===== src/rtl/rr_merge8_if.sv =====
// Handshake bundle between two byte producers, the round-robin merge stage
// and its downstream consumer. The master side drives producer data/valids
// and the consumer ready; the slave side is the merge stage itself.
interface rr_merge8_if #(
  parameter int WIDTH = 8
);
  logic [WIDTH-1:0] a;
  logic             a_valid;
  logic             a_ready;
  logic [WIDTH-1:0] b;
  logic             b_valid;
  logic             b_ready;
  logic             s;
  logic [WIDTH-1:0] y;
  logic             y_valid;
  logic             y_ready;
  logic             y_src;

  modport master (
    output a, a_valid, b, b_valid, y_ready,
    input  a_ready, b_ready, s, y, y_valid, y_src
  );

  modport slave (
    input  a, a_valid, b, b_valid, y_ready,
    output a_ready, b_ready, s, y, y_valid, y_src
  );
endinterface


===== src/rtl/rr_merge8.sv =====
// Two-input round-robin merge with a one-entry registered output buffer.
// The grant select s also steers the downstream 2:1 byte mux. A full buffer
// can drain and refill in the same cycle, so throughput is one byte per clock.
module rr_merge8 #(
  parameter int WIDTH = 8
) (
  input  logic         clk,
  input  logic         rst,
  rr_merge8_if.slave   io
);

  typedef enum logic {
    EMPTY = 1'b0,
    FULL  = 1'b1
  } state_t;

  state_t           state_q;
  state_t           state_d;
  logic             prio_q;
  logic [WIDTH-1:0] y_p1;
  logic             src_p1;

  logic             can_take;
  logic             grant_a;
  logic             grant_b;
  logic             sel;
  logic             xfer;
  logic [WIDTH-1:0] win_data;

  // Byte chosen by the grant; the same select drives the external mux.
  function automatic logic [WIDTH-1:0] pick(input logic s_in,
                                            input logic [WIDTH-1:0] d_a,
                                            input logic [WIDTH-1:0] d_b);
    return s_in ? d_b : d_a;
  endfunction

  // Arbitration: a lone requester always wins, a tie goes to the side prio
  // names, and with no requester the select simply parks on prio.
  always_comb begin
    grant_a  = 1'b0;
    grant_b  = 1'b0;
    sel      = prio_q;
    if (io.a_valid && io.b_valid) begin
      grant_a = ~prio_q;
      grant_b = prio_q;
      sel     = prio_q;
    end else if (io.a_valid) begin
      grant_a = 1'b1;
      sel     = 1'b0;
    end else if (io.b_valid) begin
      grant_b = 1'b1;
      sel     = 1'b1;
    end
    // rst gates the readies so nothing is accepted while reset is held.
    can_take = ((state_q == EMPTY) || io.y_ready) && !rst;
    xfer     = can_take && (grant_a || grant_b);
    win_data = pick(sel, io.a, io.b);
  end

  assign io.a_ready = can_take & grant_a;
  assign io.b_ready = can_take & grant_b;
  assign io.s       = sel;
  assign io.y       = y_p1;
  assign io.y_src   = src_p1;
  assign io.y_valid = (state_q == FULL);

  // Buffer occupancy: fill on any transfer, empty when drained with no refill.
  always_comb begin
    state_d = state_q;
    case (state_q)
      EMPTY: if (xfer) state_d = FULL;
      FULL:  if (io.y_ready && !xfer) state_d = EMPTY;
      default: state_d = EMPTY;
    endcase
  end

  // Occupancy state and round-robin pointer; the pointer turns away from
  // whichever side won the last transfer, even an uncontested one.
  always_ff @(posedge clk) begin
    if (rst) begin
      state_q <= EMPTY;
      prio_q  <= 1'b0;
    end else begin
      state_q <= state_d;
      if (xfer) prio_q <= ~sel;
    end
  end

  // ---- stage p1: output buffer, held bit-stable while not refilled ----
  // Reset clears the byte too, so a value stuck under backpressure is dropped.
  always_ff @(posedge clk) begin
    if (rst) begin
      y_p1   <= '0;
      src_p1 <= 1'b0;
    end else if (xfer) begin
      y_p1   <= win_data;
      src_p1 <= sel;
    end
  end

endmodule


===== src/flat_wrapper.sv =====
// flat-port wrapper written by rule: the top's interface ports become plain ports
module rr_merge8_flat 
#(
  parameter int WIDTH = 8
)
  (clk, rst, io_a, io_a_valid, io_b, io_b_valid, io_y_ready, io_a_ready, io_b_ready, io_s, io_y, io_y_valid, io_y_src);
  rr_merge8_if #(.WIDTH(WIDTH)) io_i ();
  input  logic clk;
  input  logic rst;
  input wire logic [$bits(io_i.a)-1:0] io_a;
  input wire logic [$bits(io_i.a_valid)-1:0] io_a_valid;
  input wire logic [$bits(io_i.b)-1:0] io_b;
  input wire logic [$bits(io_i.b_valid)-1:0] io_b_valid;
  input wire logic [$bits(io_i.y_ready)-1:0] io_y_ready;
  output wire logic [$bits(io_i.a_ready)-1:0] io_a_ready;
  output wire logic [$bits(io_i.b_ready)-1:0] io_b_ready;
  output wire logic [$bits(io_i.s)-1:0] io_s;
  output wire logic [$bits(io_i.y)-1:0] io_y;
  output wire logic [$bits(io_i.y_valid)-1:0] io_y_valid;
  output wire logic [$bits(io_i.y_src)-1:0] io_y_src;
  assign io_i.a = io_a;
  assign io_i.a_valid = io_a_valid;
  assign io_i.b = io_b;
  assign io_i.b_valid = io_b_valid;
  assign io_i.y_ready = io_y_ready;
  assign io_a_ready = io_i.a_ready;
  assign io_b_ready = io_i.b_ready;
  assign io_s = io_i.s;
  assign io_y = io_i.y;
  assign io_y_valid = io_i.y_valid;
  assign io_y_src = io_i.y_src;
  rr_merge8 #(.WIDTH(WIDTH)) u_core (.clk(clk), .rst(rst), .io(io_i));
endmodule

===== config.mk =====
export PLATFORM = asap7
export DESIGN_NAME = rr_merge8_flat
export DESIGN_NICKNAME = d
export VERILOG_FILES = /design/src/rtl/rr_merge8_if.sv /design/src/rtl/rr_merge8.sv /design/src/flat_wrapper.sv
export SDC_FILE = /design/constraint.sdc
export NUM_CORES = 1
export LEC_CHECK = 0
export BUFFER_PORTS_ARGS = -buffer_cell BUFx2_ASAP7_75t_R
export CAP_MARGIN = 15
export CORE_ASPECT_RATIO = 0.8
export CORE_MARGIN = 1
export CORE_UTILIZATION = 41
export CORNER = TC
export DETAILED_ROUTE_END_ITERATION = 12
export PLACE_DENSITY = 0.74
export SLEW_MARGIN = 20
export SYNTH_ARGS = -nofsm -noshare
export SYNTH_HDL_FRONTEND = slang
export SYNTH_SLANG_ARGS = --single-unit

===== constraint.sdc =====
# times in ps, capacitances in fF
create_clock -name clk -period 200 [get_ports clk]
set_clock_uncertainty 15 [all_clocks]
set_input_delay 40 -clock clk [delete_from_list [all_inputs] [get_ports clk]]
set_output_delay 40 -clock clk [all_outputs]
set_load 5 [all_outputs]

==> results by group, run 1 <==
Finish
  • Area growth syn-to-layout: 53.76%
  • Reg area: approximately 3.2 µm²
  • Fillers: ~130
  • Commonest non-fill, non-tap cell in the layout: BUFx2
  • Most frequent cells in the layout: BUFx2 (34), INVx1 (13), DFFHQNx1 (11)
  • N_diodes: 0
  • Area of the multi-input gates: between 5 and 6 µm²
  • Fraction of layout cells with a size suffix above 1: 0.6271
  • Nets: 140

Logic synthesis
  • Yosys warnings: 1
  • Syn Std Cell Area: 9.492 µm²
  • Yosys reg bits: 11
  • Synth unique cells: 23
  • Post-synthesis sequential area ratio: 0.3379
  • Prevailing post-synth register cell: DFFHQNx1
  • Async set-reset flop share out of synthesis: 0
  • Syn avg cell area: ~0.13 µm²
  • Synth Instances: between 70 and 80
  • Syn Nets: 93

Job
  • MaxCap Viol Count: 0

Setup path
  • Setup CP Type: register to primary output
  • Critical Path End Type: primary output
  • CP Max Fanout: 2
  • Startpoint type of the worst setup path: register
  • Required @ worst endpoint: around 150 ps
  • Crit path DAT: 197 ps

Floorplanning
  • DIE HEIGHT: 6.303 µm
  • Rows: 15
  • Initial core utilization: 0.4384
  • DIE AREA: between 40 and 50 µm²
  • Core Area: ~22 µm²
  • IO Count: 34
  • Die width: between 7 and 8 µm

Clocking
  • CTS tree: done
  • Clk buf depth: 2
  • Clock Latency Late Sink: 40 ps
  • CTS root buf: BUFx2
  • Num CTS Buffers: 3
  • Cts hold-fix bufs: 0
  • CTS sink cnt: 11
  • H-tree Lvls: 1
  • Clock slew at reported path FFs: around 20 ps

Timing
  • Setup-failing EPs final: 13
  • RSZ-0062 raised after global routing: true
  • Fin. max-slew vios: 0
  • Fin crit period: 251.9 ps
  • Ratio of final minimum period to clock period: 1.260
  • Setup TNS: -379.7 ps
  • Final Hold Fails: 0
  • Max Clk Rate: approximately 4000 MHz
  • Worst Max-Slew Pin Slew: about 40 ps
  • Slew HR: 0.8755
  • WHS: between 15 and 20 ps
  • Fin worst setup slack: -51.94 ps

Power and ir drop
  • PwrDens: about 14000 nW/µm²
  • P_leak: around 13 nW
  • Total power: ~0.00020 W
  • VDD IR-drop max: about 6500 µV

Detailed routing
  • M3 WL: approximately 90 µm
  • Drt pass-1 iters: 2
  • Post-route antenna net violation count: 0
  • DRC: 0
  • WL M2: approximately 86 µm
  • Starting DRT DRC Count: 5
  • Routed len/inst: roughly 1.5 µm
  • Vias/cell: between 5 and 6
  • Total length of routed wires: 223 µm
  • WL M4: 34 µm
  • Via Count: 860

Place
  • # port buffers: 33
  • Routability cong.: just over 0.5
  • Hpwl dp: between 150 and 200 µm

GRT
  • GR Util All Layers: 0.06309
  • Vias in the first global route: around 850
  • First-pass GRT wire length: about 370 µm
  • Grt ovf: 0
  • Pin count of the biggest net entering global routing: 18

Outcome
  • Violated checks: negative setup slack
  • Outcome: finished with violations

Min path
  • Worst Hold Class: input pin to register
==> critical path, cell delays in order, from the launching register on <==
cell and delay (ps):
DFFHQNx1 59, OR2x6 26, BUFx6f 15, AND4x2 36, BUFx6f 21
==> through the flow <==
| step | util | cell area, µm² | setup slack [ps] | std cells |
|---|---|---|---|---|
| after global routing | 0.6741 | 14.59 | -56.80 | 148 |
| final | 0.6741 | 14.59 | -51.94 | 148 |
| after floorplan | - | 9.550 | -10.92 | 72 |
| after global placement | 0.5899 | 12.77 | -19.78 | 137 |
| after detailed placement | 0.5899 | 12.77 | -20.64 | 137 |
| after CTS | 0.6700 | 14.51 | -52.19 | 147 |
==> registers in the layout, summed over array words and instances (netlist names) <==
name,flops
u_core.io.y_src,1
u_core.io.y,8
u_core.prio_q,1
u_core.io.y_valid,1
==> worst paths after layout <==
| path | to | slack (ps) | cells after the start | start |
|---|---|---|---|---|
| max | io_b_ready | -52 | 4 | u_core.io.y_valid$_SDFF_PP0_ |
| min | u_core.io.y_src$_SDFFE_PP0P_ | 16 | 2 | io_b_valid |
| max reg2reg | u_core.io.y[4]$_SDFFE_PP0P_ | -26 | 6 | u_core.io.y_valid$_SDFF_PP0_ |
| min reg2reg | u_core.io.y_src$_SDFFE_PP0P_ | 56 | 2 | u_core.io.y_src$_SDFFE_PP0P_ |
==> synthesized netlist by cell type (all sizes together), types with 2 or more instances <==
cell type  instances  area (µm²)
AO32               2      0.2333
INV               15      0.7290
DFFHQN            11       3.208
NOR2               8      0.6998
AND2               2      0.2333
AO221              7       1.108
AND3               7      0.6124
AND4               8      0.9331
NAND2              2      0.2333
BUF                3      0.6124
OR2                2      0.2916
==> timing repair <==
item	CTS	global route
gates resized for setup	23	0
setup buffers	4	1
pin swaps	16	3
setup endpoints to repair	13	14
cloned	2	0
hold endpoints to repair	0	0
==> layer usage <==
layer	track usage	up-vias	part of all wire
M1	-	348	-
M2	0.1471	430	0.39
M3	0.1021	67	0.40
M4	0.04682	15	0.15
M5	0.01966	0	0.049
M6	0	0	0
M7	0	-	0
==> power breakdown <==
part	total [W]	switching, W	internal, W
combinational	0.0000800	0.0000389	0.0000411
clock	0.0000420	0.0000217	0.0000203
sequential	0.0000800	0.00000504	0.0000749
total	0.000202	0.0000656	0.000136
==> area by class of cell <==
cell class	count	share of cell area
clock buffers	4	0.01998
inverters	15	0.04995
multi-input cells	44	0.3546
flip-flops and latches	11	0.2198
well taps	30	0.05994
repair buffers	44	0.2957
==> logic make-up after synthesis <==
logic type / share of synthesized area
flops: 0.3379
fa+ha+maj: 0.01382
compound gates: 0.1905
buf+inv: 0.1413
simple gates: 0.3164
(Power assumes the default switching activity.)
==> run 2: changes to the inputs <==
--- a/config.mk
+++ b/config.mk
@@ -8,3 +8,2 @@
 export BUFFER_PORTS_ARGS = -buffer_cell BUFx2_ASAP7_75t_R
-export CAP_MARGIN = 15
 export CORE_ASPECT_RATIO = 0.8
--- a/constraint.sdc
+++ b/constraint.sdc
@@ -5,2 +5,2 @@
 set_output_delay 40 -clock clk [all_outputs]
-set_load 5 [all_outputs]
+set_load 1 [all_outputs]
==> run 2 against run 1 <==
- the flow still finishes with violations (negative setup slack)
- die area stayed put
- non-clock buffer count did not move
- register-to-register slack got worse by 2 ps
- first-iteration DRC count grew to 4.2 times the previous value
- global-route usage is 0.065 points higher
- cell count stayed put
- worst setup slack better by 3.8 ps
- utilization is 0.067 points higher
- combinational power fell by 15%
- worst hold slack improved by 3.7 ps
- sequential share of layout area is essentially flat
- maximum frequency grew 1.5%
- largest cell class unchanged
- largest power group unchanged
==> results by group, run 2 (synthesized netlist as in run 1, its figures left out) <==
Finish
  • N_diodes: 0 (unchanged)
  • Reg area: 3.208 µm² (unchanged)
  • Max reg flops: 8 (unchanged)
  • Area growth syn-to-layout: 53.91% (was 53.76%)
  • Nets: 140 (unchanged)
  • Commonest non-fill, non-tap cell in the layout: BUFx2 (unchanged)
  • Area of the multi-input gates: 5.176 µm² (unchanged)
  • Post-Layout Cell Count: 148 (unchanged)
  • Most frequent cells in the layout: BUFx2 (34), INVx1 (13), DFFHQNx1 (11) (unchanged)
  • Fillers: 107 (was 132)
  • Fraction of layout cells with a size suffix above 1: 0.6271 (unchanged)

Floorplanning
  • Core Area: 21.65 µm² (unchanged)
  • Rows: 15 (unchanged)
  • Initial core utilization: 0.4384 (unchanged)
  • IO Count: 34 (unchanged)
  • DIE AREA: 46.51 µm² (unchanged)
  • DIE HEIGHT: 6.303 µm (unchanged)
  • Die width: 7.379 µm (unchanged)

Clocking
  • Clock slew at reported path FFs: 23 ps (was 21 ps)
  • CTS sink cnt: 11 (unchanged)
  • CTS root buf: BUFx2 (unchanged)
  • Cts hold-fix bufs: 0 (unchanged)
  • Clk buf depth: 2 (unchanged)
  • Clock Latency Late Sink: 40 ps (about the same)
  • Num CTS Buffers: 3 (unchanged)
  • CTS tree: done (unchanged)
  • H-tree Lvls: 1 (unchanged)

Timing
  • Ratio of final minimum period to clock period: 1.241 (was 1.260)
  • Fin crit period: 248.1 ps (was 251.9 ps)
  • RSZ-0062 raised after global routing: true (unchanged)
  • Setup TNS: -370.5 ps (was -379.7 ps)
  • Worst Max-Slew Pin Slew: 41.61 ps (was 39.85 ps)
  • Fin worst setup slack: -48.12 ps (was -51.94 ps)
  • Slew HR: 0.8700 (was 0.8755)
  • Final Hold Fails: 0 (unchanged)
  • Max Clk Rate: 4030 MHz (was 3969 MHz)
  • Setup-failing EPs final: 13 (unchanged)
  • Fin. max-slew vios: 0 (unchanged)
  • WHS: 19.54 ps (was 15.85 ps)

Detailed routing
  • DRC: 0 (unchanged)
  • Drt pass-1 iters: 2 (unchanged)
  • WL M4: 35 µm (was 34 µm)
  • Via Count: 864 (was 860)
  • Routed len/inst: 1.554 µm (was 1.507 µm)
  • M3 WL: 94 µm (was 90 µm)
  • Total length of routed wires: 230 µm (was 223 µm)
  • Vias/cell: 5.838 (was 5.811)
  • WL M2: 90 µm (was 86 µm)
  • Starting DRT DRC Count: 21 (was 5)
  • Top Metal Used: M5 (unchanged)
  • Post-route antenna net violation count: 0 (unchanged)

Setup path
  • Startpoint type of the worst setup path: register (unchanged)
  • Worst path top cell family by delay: flip-flops (was simple AND/OR/NAND/NOR gates)
  • CP Max Fanout: 2 (unchanged)
  • Crit path max-delay cell type: DFFHQNx1 (unchanged)
  • CP Buf/Inv Count: 2 (unchanged)
  • Crit-path max cell delay: 60 ps (was 59 ps)
  • Critical Path End Type: primary output (unchanged)
  • Crit path DAT: 193 ps (was 197 ps)
  • CP cell instances: OR2x6 -> BUFx6f -> AND4x2 -> BUFx3 (was OR2x6 -> BUFx6f -> AND4x2 -> BUFx6f)
  • Setup CP Type: register to primary output (unchanged)
  • Required @ worst endpoint: 145 ps (about the same)

Place
  • Routability cong.: 0.5018 (was 0.5036)
  • Dpl cells: 135 (was 137)
  • Hpwl dp: 155.9 µm (was 160.2 µm)
  • Setup WS pre-CTS: -17.31 ps (was -20.64 ps)
  • # port buffers: 33 (unchanged)

GRT
  • GR Util All Layers: 0.06375 (was 0.06309)
  • Pin count of the biggest net entering global routing: 18 (unchanged)
  • Vias in the first global route: 886 (was 854)
  • Grt ovf: 0 (unchanged)
  • First-pass GRT wire length: 381 µm (was 366 µm)

Power and ir drop
  • PwrDens: 13090 nW/µm² (was 13840 nW/µm²)
  • P_leak: 13.42 nW (was 13.47 nW)
  • VDD IR-drop max: 5301 µV (was 6526 µV)
  • Total power: 0.0001912 W (was 0.0002019 W)

Outcome
  • Violated checks: negative setup slack (unchanged)
  • Outcome: finished with violations (unchanged)

Min path
  • Worst Hold Class: input pin to register (unchanged)

Job
  • MaxCap Viol Count: 0 (unchanged)
[run 2: cell count changes in the layout (fill, tap and decap cells not counted)]
cell     previous run  this run
BUFx12f             3         4
INVx3               0         1
INVx2               1         0
BUFx3               4         6
BUFx6f              6         3
[run 2: metal layers]
layer | up-vias | track usage
M1 | 348 | -
M2 | 433 | 0.1448
M3 | 68 | 0.1101
M4 | 15 | 0.03933
M5 | 0 | 0.02234
M6 | 0 | 0
M7 | - | 0
[run 2: layout make-up]
cell class,count,share of cell area
multi-input combinational,44,0.3543
tap,30,0.05988
clock buffer,4,0.01996
inverter,15,0.05090
timing repair buffer,44,0.2954
sequential,11,0.2196
[run 2: metrics by stage]
stage / util / instance area, µm²
floorplan: - / 9.492
global placement: 0.5737 / 12.42
detailed placement: 0.5737 / 12.42
CTS: 0.6613 / 14.32
global route: 0.6747 / 14.61
finish: 0.6747 / 14.61
[run 2: final timing paths]
kind                                startpoint                            to  slack (ps)  cells past startpoint
setup / recovery  u_core.io.y_valid$_SDFF_PP0_                    io_b_ready         -48                      4
hold / removal                         io_b[1]   u_core.io.y[1]$_SDFFE_PP0P_          20                      3
setup reg to reg  u_core.io.y_valid$_SDFF_PP0_   u_core.io.y[6]$_SDFFE_PP0P_         -28                      6
hold reg to reg   u_core.io.y_src$_SDFFE_PP0P_  u_core.io.y_src$_SDFFE_PP0P_          57                      2
[run 2: power by group]
part / internal (W) / switching [W] / total, W
clock network: 0.0000203 / 0.0000232 / 0.0000435
registers: 0.0000748 / 0.00000509 / 0.0000799
logic: 0.0000409 / 0.0000269 / 0.0000678
[run 2: worst min-delay path, stage by stage]
cell	delay [ps]
BUFx2	15
AND3x1	13
AO221x1	22
[run 2: timing repair]
| item | in CTS | in global routing |
|---|---|---|
| endpoints found under the setup margin | 13 | 13 |
| pin swaps | 15 | 7 |
| gates resized for setup | 18 | 4 |
| setup buffers | 5 | 0 |
| gates cloned | 3 | 1 |
==> run 3: changes to the inputs <==
- GPL_TIMING_DRIVEN: not set -> 0
- TNS_END_PERCENT: not set -> 30
==> run 3 against run 2 <==
- the run still ends with negative setup slack unresolved
- largest cell class unchanged
- clock-buffer cell count unchanged
- non-clock buffer count decreased by 1
- die area unchanged
- worst setup slack got worse by 7.4 ps
- critical path depth increased by 1
- cell count decreased by 1.4%
- utilization decreased by 3.2 points
- sequential power about the same
- critical endpoint is now io_a_ready
- sequential share of layout area increased by 1.1 points
- global-route usage decreased by 0.25 points
- wire length decreased by 3.0%
- flip-flop and latch count unchanged
==> results by group, run 3 (synthesized netlist as in run 1, its figures left out) <==
Outcome
  • Outcome: finished with violations (unchanged)
  • Violated checks: negative setup slack (unchanged)

Timing
  • Fin. max-slew vios: 0 (unchanged)
  • Slew HR: 0.8807 (was 0.8700)
  • Fin crit period: 255.6 ps (was 248.1 ps)
  • Ratio of final minimum period to clock period: 1.278 (was 1.241)
  • RSZ-0062 raised after global routing: true (unchanged)
  • Worst Max-Slew Pin Slew: 38.18 ps (was 41.61 ps)
  • Setup-failing EPs final: 13 (unchanged)
  • Max Clk Rate: 3913 MHz (was 4030 MHz)
  • Final Hold Fails: 0 (unchanged)
  • Fin worst setup slack: -55.57 ps (was -48.12 ps)

Power and ir drop
  • Sw Ratio: 0.2834 (was 0.2884)
  • Clock share of power: 0.229 (was 0.227)
  • Psw: 0.00005234 W (was 0.00005513 W)
  • Total power: 0.0001847 W (was 0.0001912 W)
  • Comb power frac: 0.339 (was 0.355)
  • Seq pwr share: 0.432 (was 0.418)
  • P_leak: 12.36 nW (was 13.42 nW)
  • Internal: 0.0001323 W (was 0.0001360 W)
  • VDD IR-drop max: 5307 µV (was 5301 µV)
  • PwrDens: 13280 nW/µm² (was 13090 nW/µm²)

Place
  • Setup WS pre-CTS: -29.04 ps (was -17.31 ps)
  • # port buffers: 32 (was 33)
  • Hpwl dp: 154.5 µm (was 155.9 µm)
  • DP Area: 12.70 µm² (was 12.42 µm²)
  • Routability cong.: 0.5044 (was 0.5018)
  • Dpl cells: 134 (was 135)

GRT
  • First-pass GRT wire length: 353 µm (was 381 µm)
  • Vias in the first global route: 858 (was 886)
  • Grt ovf: 0 (unchanged)
  • Pin count of the biggest net entering global routing: 11 (was 18)
  • GR Util All Layers: 0.06121 (was 0.06375)

Setup path
  • Required @ worst endpoint: 145 ps (about the same)
  • Startpoint type of the worst setup path: register (unchanged)
  • CP Max Fanout: 2 (unchanged)
  • Setup CP Type: register to primary output (unchanged)
  • R2r startpoint: u_core.io.y_valid$_SDFF_PP0_ (unchanged)
  • Crit path DAT: 201 ps (was 193 ps)
  • Reg2Reg Depth: 5 (was 6)
  • FF-to-FF setup slack: -29 ps (was -28 ps)
  • Critical Path End Type: primary output (unchanged)
  • RR Endpoint: u_core.io.y[4]$_SDFFE_PP0P_ (was u_core.io.y[6]$_SDFFE_PP0P_)

Min path
  • Worst hold path depth: 3 (unchanged)
  • Worst Hold Class: input pin to register (unchanged)
  • Hold endpoint: u_core.io.y_valid$_SDFF_PP0_ (was u_core.io.y[1]$_SDFFE_PP0P_)
  • Worst Hold Launch: rst (was io_b[1])

Finish
  • Max reg flops: 8 (unchanged)
  • Most frequent cells in the layout: BUFx2 (34), INVx1 (13), DFFHQNx1 (11) (unchanged)
  • N_diodes: 0 (unchanged)
  • Commonest non-fill, non-tap cell in the layout: BUFx2 (unchanged)
  • Core Util, Final: 0.6424 (was 0.6747)
  • Nets: 138 (was 140)
  • Area growth syn-to-layout: 46.54% (was 53.91%)
  • Fraction of layout cells with a size suffix above 1: 0.6207 (was 0.6271)
  • Finished Cell Area: 13.91 µm² (was 14.61 µm²)
  • Post-Layout Cell Count: 146 (was 148)

Clocking
  • Clk buf depth: 2 (unchanged)
  • CTS sink cnt: 11 (unchanged)
  • Clock Latency Late Sink: 40 ps (about the same)
  • Num CTS Buffers: 3 (unchanged)
  • CTS tree: done (unchanged)
  • H-tree Lvls: 1 (unchanged)
  • Clock slew at reported path FFs: 21 ps (was 23 ps)
  • CTS root buf: BUFx2 (unchanged)

Detailed routing
  • Starting DRT DRC Count: 4 (was 21)
  • Via Count: 875 (was 864)
  • Vias/cell: 5.993 (was 5.838)
  • DRC: 0 (unchanged)
  • WL M4: 34 µm (was 35 µm)
  • M3 WL: 95 µm (was 94 µm)
  • Total length of routed wires: 223 µm (was 230 µm)
  • Routed len/inst: 1.527 µm (was 1.554 µm)
  • WL M2: 78 µm (was 90 µm)
  • Post-route antenna net violation count: 0 (unchanged)
  • Drt pass-1 iters: 2 (unchanged)

Floorplanning
  • Core Area: 21.65 µm² (unchanged)
  • Die width: 7.379 µm (unchanged)
  • IO Count: 34 (unchanged)
  • Initial core utilization: 0.4384 (unchanged)
  • DIE AREA: 46.51 µm² (unchanged)
  • Rows: 15 (unchanged)
  • DIE HEIGHT: 6.303 µm (unchanged)

Job
  • MaxCap Viol Count: 0 (unchanged)
-- run 3: power by group through the flow --
stage          registers, W  logic (W)  clock network (W)
2_1_floorplan     0.0000820  0.0000360                  0
3_3_place_gp      0.0000823  0.0000541                  0
3_5_place_dp      0.0000824  0.0000544                  0
4_1_cts           0.0000799  0.0000627          0.0000426
5_1_grt           0.0000803  0.0000653          0.0000440
6_report          0.0000798  0.0000626          0.0000423
-- run 3: through the flow --
step | TNS, ps | hold WS [ps]
after floorplan | -65.63 | 37.46
after global placement | -163.6 | 39.70
after detailed placement | -178.1 | 39.73
after CTS | -378.0 | 11.11
after global routing | -431.8 | 11.82
final | -386.8 | 10.88
-- run 3: how the worst max path moves through the flow --
stage | start | endpoint | cells after the start
after floorplan | u_core.io.y_valid$_SDFF_PP0_ | u_core.io.y[2]$_SDFFE_PP0P_ | 5
after global placement | io_y_ready | io_a_ready | 6
after detailed placement | u_core.io.y_valid$_SDFF_PP0_ | io_a_ready | 5
after CTS | u_core.io.y_valid$_SDFF_PP0_ | io_a_ready | 5
after global routing | u_core.io.y_valid$_SDFF_PP0_ | io_a_ready | 5
final | u_core.io.y_valid$_SDFF_PP0_ | io_a_ready | 5
-- run 3: final cells by class --
| class | count | area, µm² |
|---|---|---|
| Clock buffer | 4 | 0.2916 |
| Inverter | 15 | 0.7436 |
| Fill cell | 130 | 7.742 |
| Tap cell | 30 | 0.8748 |
| Buffer | 3 | 0.6124 |
| Multi-Input combinational cell | 43 | 5.001 |
| Timing Repair Buffer | 40 | 3.178 |
| Sequential cell | 11 | 3.208 |
-- run 3: per-layer routing --
metal,track usage,part of all wire
M2,0.1235,0.35
M3,0.1081,0.43
M4,0.04494,0.15
M5,0.02770,0.067
M6,0,0
M7,0,0
-- run 3: repair_timing --
item                       4_1_cts  5_1_grt
hold endpoints to repair         1        0
setup buffers                    7        0
pin swaps                       11        4
hold buffers                     1        0
setup endpoints to repair       12       13
resized for setup                7        0
-- run 3: worst max-delay path, cell delays in order, from the launching register on --
cell and delay, ps:
DFFHQNx1 58, OR2x6 31, AND2x4 20, BUFx12f 17, AND2x4 18, BUFx6f 15
